$ cat src/rtl/seg_arb_pkg.sv
// Shared types and constants for the seven-segment display arbiter.
// Holds the state enum, owner codes, segment constants and digit table.
package seg_arb_pkg;

  typedef enum logic [1:0] {
    S_IDLE,
    S_DET,
    S_DIG,
    S_TEST
  } state_e;

  localparam logic [1:0] OWN_IDLE = 2'd0;
  localparam logic [1:0] OWN_DET  = 2'd1;
  localparam logic [1:0] OWN_DIG  = 2'd2;
  localparam logic [1:0] OWN_TEST = 2'd3;

  localparam logic [7:0] SEG_DASH  = 8'h02;
  localparam logic [7:0] SEG_ALL   = 8'hFF;
  localparam logic [7:0] SEG_BLANK = 8'h00;

  // Entry 0 sits in the low byte.
  localparam logic [9:0][7:0] DIG_TBL = {
    8'hF7, 8'hFF, 8'hE1, 8'hBF, 8'hB7,
    8'hD3, 8'hE7, 8'h6F, 8'hC1, 8'hFD
  };

  function automatic logic [7:0] seg_enc(
    input logic [3:0] d
  );
    logic [7:0] s;
    s = SEG_BLANK;
    if (d < 4'd10) s = DIG_TBL[d];
    return s;
  endfunction

endpackage

$ cat src/rtl/seg_display_arbiter_if.sv
// Digit client valid/ready handshake bundle.
// master: dig_valid, dig_value out, dig_ready in; slave: the reverse.
interface seg_display_arbiter_if;
  logic       dig_valid;
  logic [3:0] dig_value;
  logic       dig_ready;

  modport master (
    output dig_valid,
    output dig_value,
    input  dig_ready
  );

  modport slave (
    input  dig_valid,
    input  dig_value,
    output dig_ready
  );
endinterface

$ cat src/rtl/seg_digit_encoder.sv
// Combinational BCD to segment-pattern encoder, blanks 10..15.
// Ports: i_bcd (4-bit digit), o_seg (8-bit pattern).
module seg_digit_encoder
  import seg_arb_pkg::*;
(
  input  logic [3:0] i_bcd,
  output logic [7:0] o_seg
);
  assign o_seg = seg_enc(i_bcd);
endmodule

$ cat src/rtl/seg_display_arbiter.sv
// Time-shares the segment output between detector, digit and lamp test.
// Ports: clk, rst_n (sync, active-low), ena, det_pulse, test_req,
//   dig (slave handshake), seg_out, owner, busy.
// Option: SEG_ARB_DET_COUNT_EN shows a saturating detection count.
module seg_display_arbiter
  import seg_arb_pkg::*;
#(
  parameter int HOLD_CYCLES = 16
)(
  input  logic                 clk,
  input  logic                 rst_n,
  input  logic                 ena,
  input  logic                 det_pulse,
  input  logic                 test_req,
  seg_display_arbiter_if.slave dig,
  output logic [7:0]           seg_out,
  output logic [1:0]           owner,
  output logic                 busy
);

  localparam int CW = $clog2(HOLD_CYCLES);
  localparam logic [CW-1:0] LOAD =
    CW'(HOLD_CYCLES - 1);

  state_e        r_state, w_state_nxt;
  logic [CW-1:0] r_cnt, w_cnt_nxt;
  logic [2:0]    r_idx, w_idx_nxt;
  logic          r_pend, w_pend_nxt;
  logic [3:0]    r_dig, w_dig_nxt;
  logic [7:0]    r_seg, w_seg_nxt;
  logic          w_enter;
  logic          w_det;
  logic          w_exp;
  logic          w_go_test;
  logic          w_xfer;
  logic [3:0]    w_enc_in;
  logic [7:0]    w_enc;
`ifdef SEG_ARB_DET_COUNT_EN
  logic [3:0]    r_ndet, w_ndet_nxt;
`endif

  assign w_det = r_pend | det_pulse;
  assign w_exp = (r_cnt == '0);

  assign dig.dig_ready = (r_state == S_IDLE)
    && !r_pend && !det_pulse
    && !test_req && ena;

  assign w_go_test = !w_det && test_req;
  assign w_xfer    = dig.dig_valid
    && dig.dig_ready;

  always_comb begin
    w_state_nxt = r_state;
    w_cnt_nxt   = r_cnt;
    w_idx_nxt   = r_idx;
    w_pend_nxt  = r_pend | det_pulse;
    w_dig_nxt   = r_dig;
    w_enter     = 1'b0;
    unique case (r_state)
      S_IDLE: begin
        unique case (1'b1)
          w_det: begin
            w_state_nxt = S_DET;
            w_enter     = 1'b1;
          end
          w_go_test: begin
            w_state_nxt = S_TEST;
            w_enter     = 1'b1;
          end
          w_xfer: begin
            w_state_nxt = S_DIG;
            w_dig_nxt   = dig.dig_value;
            w_enter     = 1'b1;
          end
          default: ;
        endcase
      end
      S_DET, S_DIG: begin
        if (!w_exp) begin
          w_cnt_nxt = r_cnt - 1'b1;
        end else begin
          w_enter = 1'b1;
          if (w_det)
            w_state_nxt = S_DET;
          else if (test_req)
            w_state_nxt = S_TEST;
          else
            w_state_nxt = S_IDLE;
        end
      end
      S_TEST: begin
        if (!w_exp) begin
          w_cnt_nxt = r_cnt - 1'b1;
        end else if (w_det) begin
          w_state_nxt = S_DET;
          w_enter     = 1'b1;
        end else if (r_idx != 3'd7) begin
          w_idx_nxt = r_idx + 3'd1;
          w_cnt_nxt = LOAD;
        end else begin
          w_enter = 1'b1;
          if (test_req)
            w_state_nxt = S_TEST;
          else
            w_state_nxt = S_IDLE;
        end
      end
    endcase
    if (w_enter) begin
      w_cnt_nxt = LOAD;
      w_idx_nxt = 3'd0;
      if (w_state_nxt == S_DET)
        w_pend_nxt = 1'b0;
    end
  end

`ifdef SEG_ARB_DET_COUNT_EN
  always_comb begin
    w_ndet_nxt = r_ndet;
    if (w_enter && w_state_nxt == S_DET
        && r_ndet != 4'd9)
      w_ndet_nxt = r_ndet + 4'd1;
  end

  assign w_enc_in =
    (w_state_nxt == S_DET) ? w_ndet_nxt
                           : w_dig_nxt;
`else
  assign w_enc_in = w_dig_nxt;
`endif

  seg_digit_encoder u_enc (
    .i_bcd (w_enc_in),
    .o_seg (w_enc)
  );

  always_comb begin
    w_seg_nxt = SEG_DASH;
    unique case (w_state_nxt)
      S_IDLE: w_seg_nxt = SEG_DASH;
`ifdef SEG_ARB_DET_COUNT_EN
      S_DET:  w_seg_nxt = w_enc;
`else
      S_DET:  w_seg_nxt = SEG_ALL;
`endif
      S_DIG:  w_seg_nxt = w_enc;
      S_TEST: w_seg_nxt = 8'h80 >> w_idx_nxt;
    endcase
  end

  always_ff @(posedge clk) begin
    if (!rst_n) begin
      r_state <= S_IDLE;
      r_cnt   <= '0;
      r_idx   <= 3'd0;
      r_pend  <= 1'b0;
      r_dig   <= 4'd0;
      r_seg   <= SEG_DASH;
`ifdef SEG_ARB_DET_COUNT_EN
      r_ndet  <= 4'd0;
`endif
    end else if (ena) begin
      r_state <= w_state_nxt;
      r_cnt   <= w_cnt_nxt;
      r_idx   <= w_idx_nxt;
      r_pend  <= w_pend_nxt;
      r_dig   <= w_dig_nxt;
      r_seg   <= w_seg_nxt;
`ifdef SEG_ARB_DET_COUNT_EN
      r_ndet  <= w_ndet_nxt;
`endif
    end
  end

  always_comb begin
    owner = OWN_IDLE;
    unique case (r_state)
      S_IDLE: owner = OWN_IDLE;
      S_DET:  owner = OWN_DET;
      S_DIG:  owner = OWN_DIG;
      S_TEST: owner = OWN_TEST;
    endcase
  end

  assign busy    = (r_state != S_IDLE);
  assign seg_out = r_seg;

endmodule
$ cat src/flat_wrapper.sv
// flat-port wrapper written by rule: the top's interface ports become plain ports
module seg_display_arbiter_flat import seg_arb_pkg::*;
#(
  parameter int HOLD_CYCLES = 16
)
  (clk, rst_n, ena, det_pulse, test_req, seg_out, owner, busy, dig_dig_valid, dig_dig_value, dig_dig_ready);
  seg_display_arbiter_if dig_i ();
  input  logic clk;
  input  logic rst_n;
  input  logic ena;
  input  logic det_pulse;
  input  logic test_req;
  output logic [7:0] seg_out;
  output logic [1:0] owner;
  output logic busy;
  input wire logic [$bits(dig_i.dig_valid)-1:0] dig_dig_valid;
  input wire logic [$bits(dig_i.dig_value)-1:0] dig_dig_value;
  output wire logic [$bits(dig_i.dig_ready)-1:0] dig_dig_ready;
  assign dig_i.dig_valid = dig_dig_valid;
  assign dig_i.dig_value = dig_dig_value;
  assign dig_dig_ready = dig_i.dig_ready;
  seg_display_arbiter #(.HOLD_CYCLES(HOLD_CYCLES)) u_core (.clk(clk), .rst_n(rst_n), .ena(ena), .det_pulse(det_pulse), .test_req(test_req), .dig(dig_i), .seg_out(seg_out), .owner(owner), .busy(busy));
endmodule
$ cat config.mk
export PLATFORM = ihp-sg13g2
export DESIGN_NAME = seg_display_arbiter_flat
export DESIGN_NICKNAME = d
export VERILOG_FILES = /design/src/rtl/seg_arb_pkg.sv /design/src/rtl/seg_display_arbiter_if.sv /design/src/rtl/seg_digit_encoder.sv /design/src/rtl/seg_display_arbiter.sv /design/src/flat_wrapper.sv
export SDC_FILE = /design/constraint.sdc
export NUM_CORES = 1
export LEC_CHECK = 0
export ABC_AREA = 1
export BUFFER_PORTS_ARGS = -buffer_cell sg13g2_buf_2
export CORE_MARGIN = 20
export CORE_UTILIZATION = 35
export CTS_CLUSTER_SIZE = 5
export DETAILED_ROUTE_END_ITERATION = 8
export GPL_ROUTABILITY_DRIVEN = 0
export GPL_TIMING_DRIVEN = 0
export PLACE_DENSITY = 0.6
export SYNTH_ARGS = -nofsm -noshare
export SYNTH_HDL_FRONTEND = slang
export SYNTH_SLANG_ARGS = --single-unit
$ cat constraint.sdc
create_clock -name clk -period 1.19 [get_ports clk]
set_clock_uncertainty 0.15 [all_clocks]
set_input_delay 0.119 -clock clk [delete_from_list [all_inputs] [get_ports clk]]
set_output_delay 0.119 -clock clk [all_outputs]
set_load 0.01 [all_outputs]
==> results of run 1 <==
logic make-up after synthesis:
| family | after synthesis |
|---|---|
| AO/OA/AOI/OAI | 44 |
| XOR/XNOR | 1 |
| buffers and inverters | 30 |
| flip-flops | 22 |
| other | 1 |
| AND/OR/NAND/NOR | 115 |
routing by layer:
layer | vias up | part of all wire, %
Metal3 | 62 | 38
Metal2 | 693 | 55
Metal4 | 0 | 6.5
Metal1 | 877 | -
Metal5 | - | 0
metrics by stage:
stage / instance area, µm² / total power [mW] / TNS [ns] / setup WS (ns)
6_report: 3700 / 1.91 / -2.49 / -0.275
5_1_grt: 3700 / 2.00 / -4.12 / -0.423
4_1_cts: 3590 / 1.88 / -1.86 / -0.218
3_5_place_dp: 3090 / 1.45 / -4.52 / -0.464
3_3_place_gp: 3060 / 1.44 / -3.22 / -0.330
2_1_floorplan: 2870 / 1.34 / -0.854 / -0.134
sequential cells by signal, summed over array words and instances (netlist names):
name	count
u_core.r_pend	1
u_core.seg_out	8
u_core.r_idx	3
u_core.r_dig	4
u_core.r_state	2
u_core.r_cnt	4
area by class of cell:
| type | instances | area [µm²] |
|---|---|---|
| plain buffers | 4 | 36.3 |
| clock buffers | 6 | 79.8 |
| clock inverters | 2 | 10.9 |
| fillers | 459 | 3560 |
| inverters | 26 | 154 |
| multi-input cells | 160 | 1550 |
| flip-flops and latches | 22 | 1090 |
| tie cells | 22 | 160 |
| repair buffers | 73 | 615 |
how the worst min path moves through the flow:
| stage | startpoint | to | slack, ns | depth (start not counted) |
|---|---|---|---|---|
| after global routing | ena | u_core.r_pend | 0.04 | 4 |
| after floorplan | rst_n | u_core.seg_out[7] | 0.06 | 2 |
| final | ena | u_core.r_pend | 0.03 | 4 |
| after detailed placement | rst_n | u_core.seg_out[7] | 0.16 | 3 |
| after CTS | ena | u_core.r_state[1] | 0.03 | 4 |
| after global placement | rst_n | u_core.seg_out[7] | 0.15 | 3 |
power breakdown:
group | switching (mW) | internal [mW]
Clock | 0.186 | 0.170
Combinational | 0.265 | 0.188
Sequential | 0.0255 | 1.08
Total | 0.477 | 1.43
critical path, stage by stage (launching register included):
cell and delay (ns):
dfrbpq_2 0.22, nor2_2 0.12, nand2_2 0.07, nor2_2 0.10, nand3_1 0.11, nand2_2 0.08, inv_1 0.06, a21oi_1 0.13
nand2_2 0.08, inv_1 0.04, nand2_1 0.07, nand2_2 0.04, a21oi_1 0.06
cells in the final DEF (no fill, tap or decap):
| master | n |
|---|---|
| buf_1 | 47 |
| nand2_2 | 29 |
| buf_2 | 25 |
| nand2_1 | 24 |
| inv_1 | 23 |
| tiehi | 22 |
| o21ai_1 | 20 |
| nor2_2 | 17 |
| nor2_1 | 17 |
| a21oi_1 | 17 |
| dfrbpq_1 | 14 |
| nand3_1 | 11 |
| buf_4 | 9 |
| dfrbpq_2 | 8 |
| nor3_2 | 5 |
| inv_2 | 4 |
| nand2b_1 | 4 |
| a21o_1 | 4 |
| nor3_1 | 3 |
| a21oi_2 | 3 |
| nor2b_2 | 3 |
| dlygate4sd3_1 | 2 |
| inv_4 | 1 |
| xnor2_1 | 1 |
| nand3b_1 | 1 |
| nand2b_2 | 1 |
what timing repair did:
item / CTS / global route
resized for setup: 25 / 16
pin swaps: 28 / 17
hold endpoints to repair: 2 / 0
setup endpoints to repair: 19 / 21
setup buffers: 38 / 10
hold buffers: 2 / 0
==> metrics.cfg, run 1 <==
[outcome]
outcome = finished with violations
violations = setup timing

[placement]
dp.final_hpwl_um = 4100
portBuffers = 21
placed_cells = 259

[synthesis]
ys_ff_latch = 22
synthCells = 213
syn_area_mm2 = 0.00269
ys_top_cells_by_count = 41 x nand2_1, 27 x nor2_1, 24 x inv_1
muxShareOfSynthArea_pct = 0
synth_area_leaders = dfrbpq_1 40%, nand2_1 11%, nor2_1 7.3%
synthFlopType = dfrbpq_1
synth_xor_area_share_pct = 0.539
syn_area_per_cell_um2 = 12.6
yosysUniqueCellTypes = 22
yosys.area_share.simple_pct = 37.0
synth_compound_area_share_pct = 15.4
synth.top_cell.area_share_pct = 40.0
synth_top_area_cell = dfrbpq_1
synth_comb_area_leader = simple AND/OR/NAND/NOR gates
yosysMostFrequentCell = nand2_1
ys_warn_count = 1
seq_area_frac_synth_pct = 40.0

[sta]
fmax_mhz = 683
fin_crit_sh_pct = 123
timing.final.ws_setup_ns = -0.275
worstMarginPinSlew_ns = 0.197
setup_viol = 17
maxSlewHeadroom_pct = 92.1
grt_setup_unrepaired = yes
maxSlewViolCount = 0
whs_ns = 0.0341
fin_crit_ns = 1.47
drv_fanout = 0
hold_viol_final = 0

[die]
rows = 22
initial_utilization_pct = 37.1
core_area_mm2 = 0.00726
die_w_um = 128
well_tap_count = 0
die_area_mm2 = 0.0163
pin_count = 22
die_h_um = 128

[grt]
top_usage_layer = Metal2
grt_pass1_wl_um = 9610
track_usage_pct = 5.29
use_metal4_pct = 0.440
grt_overflow = 0
use_metal2_pct = 13.8
gr-usage-metal3_pct = 7.71
antenna_found_initial = 0
grt_pass1_vias = 1631
grt_max_degree = 9

[critical_path]
startpoint = u_core.r_state[1]
cp_data_arrival_time_ns = 1.39
cp_max_fo = 6
crit_path_start_kind = register
worst-setup-path-type = reg2reg
cp.required_ns = 1.11
r2r_end = u_core.seg_out[2]
r2r_start = u_core.r_state[1]
timing.critical_path.to = u_core.seg_out[2]
ff2ff_setup_slack_ns = -0.28
reg2reg_depth = 12
end_kind = register

[cts]
cts_max_level = 2
cts_buffers = 5
clkSinkCount = 22
cts_tree = done
clk_latency_ns = 0.20
cts_buffer_depth = 2
clk_pin_slew_ns = 0.05
ctsRootBufferMaster = buf_4

[hold_path]
hold_path_class = in2reg

[detailed_routing]
vias_per_cell = 5.18
drc = 0
finalWirelength_um = 6090
drtIter0Drc = 101
metal2_length_um = 3360
ant_nets = 0
vias = 1632
wl_per_cell_um = 19.3
wl_metal4_um = 394
firstDrtPassIters = 4
metal3WireLength_um = 2340

[power]
peakVddDrop_v = 0.00512
power-per-cell-area_mw_per_mm2 = 516
static-leakage-power_nw = 236

[finish]
synthToLayoutAreaGrowth_pct = 37.4
finish.utilization_pct = 50.9
fin_nets = 324
diodes = 0
drive_gt1_share_pct = 33.3
fin_cells = 315

[flow_run]
cap_violations = 0

Note: power is estimated with default switching activity, not from simulation.
==> run 2, diff against run 1 <==
- SKIP_CTS_REPAIR_TIMING: not set -> 1
==> run 2 against run 1 <==
The flow still finishes with violations (setup timing). Non-clock buffer count is 12 lower. Largest power group unchanged. Via count decreased by 5.1%. Critical path depth stayed put. Core utilization decreased by 0.67 points. Critical endpoint is now u_core.seg_out[1]. First-iteration DRC count up 25%. Wire length fell by 5.8%. Combinational power shrank 1%. Power shrank 0.38%. Cell area fell by 1.3%.
==> metrics.cfg, run 2 (same netlist as run 1, synthesis figures left out) <==
[hold_path]
hold_path_class = in2reg
worstHoldEndpoint = u_core.r_pend
min_path_cells = 3  ; -1
min-delay-start = det_pulse

[die]
pin_count = 22  ; unchanged
die_w_um = 128  ; unchanged
die_h_um = 128  ; unchanged
well_tap_count = 0  ; unchanged
rows = 22  ; unchanged
initial_utilization_pct = 37.1  ; unchanged
die_area_mm2 = 0.0163  ; unchanged
core_area_mm2 = 0.00726  ; unchanged

[critical_path]
reg2reg_depth = 12  ; unchanged
crit_path_start_kind = register
r2r_end = u_core.seg_out[1]
ff2ff_setup_slack_ns = -0.32  ; -0.04 ns
crit_buf_inv = 2  ; unchanged
cp.required_ns = 1.12  ; about the same
r2r_start = u_core.r_state[1]
crit_top_cell = nand2_1
crit_path_top_delay_cell = dfrbpq_2
end_kind = register
worst-setup-path-type = reg2reg
startpoint = u_core.r_state[1]
worstPathCellList = nor3_2 -> nand3_1 -> buf_4 -> nand2_1 -> o21ai_1 -> buf_1 -> nand2_2 -> nor2b_2 -> nand2_2 -> nand2_1 -> nand2_1 -> nand2_1
cp_data_arrival_time_ns = 1.44  ; +0.05 ns
max_stage_delay_ns = 0.23  ; about the same
cp_max_fo = 7  ; +1
crit_family = simple AND/OR/NAND/NOR gates

[outcome]
outcome = finished with violations
violations = setup timing

[power]
power_mw = 1.90  ; -0.38%
peakVddDrop_v = 0.00584  ; +14%
static-leakage-power_nw = 238  ; +0.94%
power-per-cell-area_mw_per_mm2 = 521  ; +0.95%

[placement]
dp.final_hpwl_um = 4100  ; unchanged
dpl_cell_area_mm2 = 0.00309  ; unchanged
portBuffers = 21  ; unchanged

[flow_run]
cap_violations = 0  ; unchanged

[finish]
layout_commonest_cell = buf_1
final_cell_mix = 34 x buf_1, 27 x nand2_2, 26 x nand2_1, 26 x buf_2, 22 x tiehi
synthToLayoutAreaGrowth_pct = 35.6
seq_area_mm2 = 0.00109  ; +0.17%
drive_gt1_share_pct = 37.0  ; +3.6 points
fillCellCount = 469  ; +2.2%
multi_input_area_mm2 = 0.00156  ; +0.58%
fin_area_mm2 = 0.00365  ; -1.3%
finish.utilization_pct = 50.3  ; -0.67 points
largest_register_ffs = 8  ; unchanged
fin_nets = 312  ; -3.7%
diodes = 0  ; unchanged

[cts]
cts_max_level = 2  ; unchanged
cts_tree = done
clk_latency_ns = 0.19  ; about the same
clk_pin_slew_ns = 0.05  ; about the same
cts_buffers = 5  ; unchanged
ctsRootBufferMaster = buf_4
cts_buffer_depth = 2  ; unchanged
clkSinkCount = 22  ; unchanged

[sta]
maxSlewViolCount = 0  ; unchanged
whs_ns = 0.0124  ; -0.0217 ns
worstMarginPinSlew_ns = 0.283  ; +0.0861 ns
maxSlewHeadroom_pct = 88.7  ; -3.4 points
hold_viol_final = 0  ; unchanged
drv_fanout = 0  ; unchanged
grt_setup_unrepaired = yes
fin_crit_ns = 1.51  ; +0.0420 ns
setup_viol = 15  ; -2
timing.final.ws_setup_ns = -0.317  ; -0.0420 ns
fin_crit_sh_pct = 127  ; +3.5 points
fmax_mhz = 663  ; -2.8%
setup_tns_ns = -2.64  ; -0.153 ns

[grt]
grt_pass1_wl_um = 8420  ; -12%
antenna_found_initial = 0  ; unchanged
grt_pass1_vias = 1407  ; -14%
grt_overflow = 0  ; unchanged
track_usage_pct = 4.65  ; -0.64 points
grt_max_degree = 9  ; unchanged

[detailed_routing]
drtIter0Drc = 126  ; +25%
firstDrtPassIters = 4  ; unchanged
finalWirelength_um = 5740  ; -5.8%
drc = 0  ; unchanged
vias_per_cell = 5.11  ; -1.3%
vias = 1549  ; -5.1%
wl_per_cell_um = 19.0  ; -2.0%
ant_nets = 0  ; unchanged

run 2: cell types whose count changed in the layout (fill, tap and decap cells not counted), sizes merged:
cell         change
buf             -11
dlygate4sd3      -1
run 2: metrics by stage:
| stage | setup slack, ns | cells |
|---|---|---|
| finish | -0.317 | 303 |
| detailed placement | -0.464 | 259 |
| CTS | -0.381 | 267 |
| global route | -0.401 | 303 |
| global placement | -0.330 | 255 |
| floorplan | -0.134 | 234 |
run 2: cell type report:
type / instances / share of cell area [%]
Multi-Input combinational cell: 160 / 42.8
Sequential cell: 22 / 30.0
Timing Repair Buffer: 61 / 14.7
Inverter: 26 / 4.72
Tie cell: 22 / 4.37
Clock buffer: 6 / 2.19
Buffer: 4 / 0.994
Clock inverter: 2 / 0.298
run 2: worst max-delay path by stage:
stage | endpoint | slack [ns] | cells after the start
5_1_grt | u_core.seg_out[6] | -0.40 | 10
6_report | u_core.seg_out[1] | -0.32 | 12
3_5_place_dp | u_core.seg_out[2] | -0.46 | 12
2_1_floorplan | u_core.seg_out[1] | -0.13 | 12
4_1_cts | u_core.seg_out[4] | -0.38 | 10
3_3_place_gp | u_core.seg_out[3] | -0.33 | 10
run 2: routing by layer:
layer | global-route usage [%] | wire (µm) | up-vias
Metal5 | 0 | 0 | -
Metal4 | 0 | 196 | 0
Metal3 | 7.17 | 2280 | 40
Metal2 | 12.0 | 3270 | 656
Metal1 | - | - | 853
run 2: worst register-to-register path: stages, from the launching register on:
cell and delay, ns:
dfrbpq_2 0.23, nor3_2 0.14, nand3_1 0.12, buf_4 0.11
nand2_1 0.04, o21ai_1 0.10, buf_1 0.10, nand2_2 0.04
nor2b_2 0.17, nand2_2 0.06, nand2_1 0.04, nand2_1 0.05
nand2_1 0.04
run 2: power breakdown:
group / total (mW) / switching, mW / internal (mW)
Clock: 0.352 / 0.182 / 0.170
Combinational: 0.447 / 0.260 / 0.188
Sequential: 1.10 / 0.0276 / 1.08
Total: 1.90 / 0.469 / 1.43
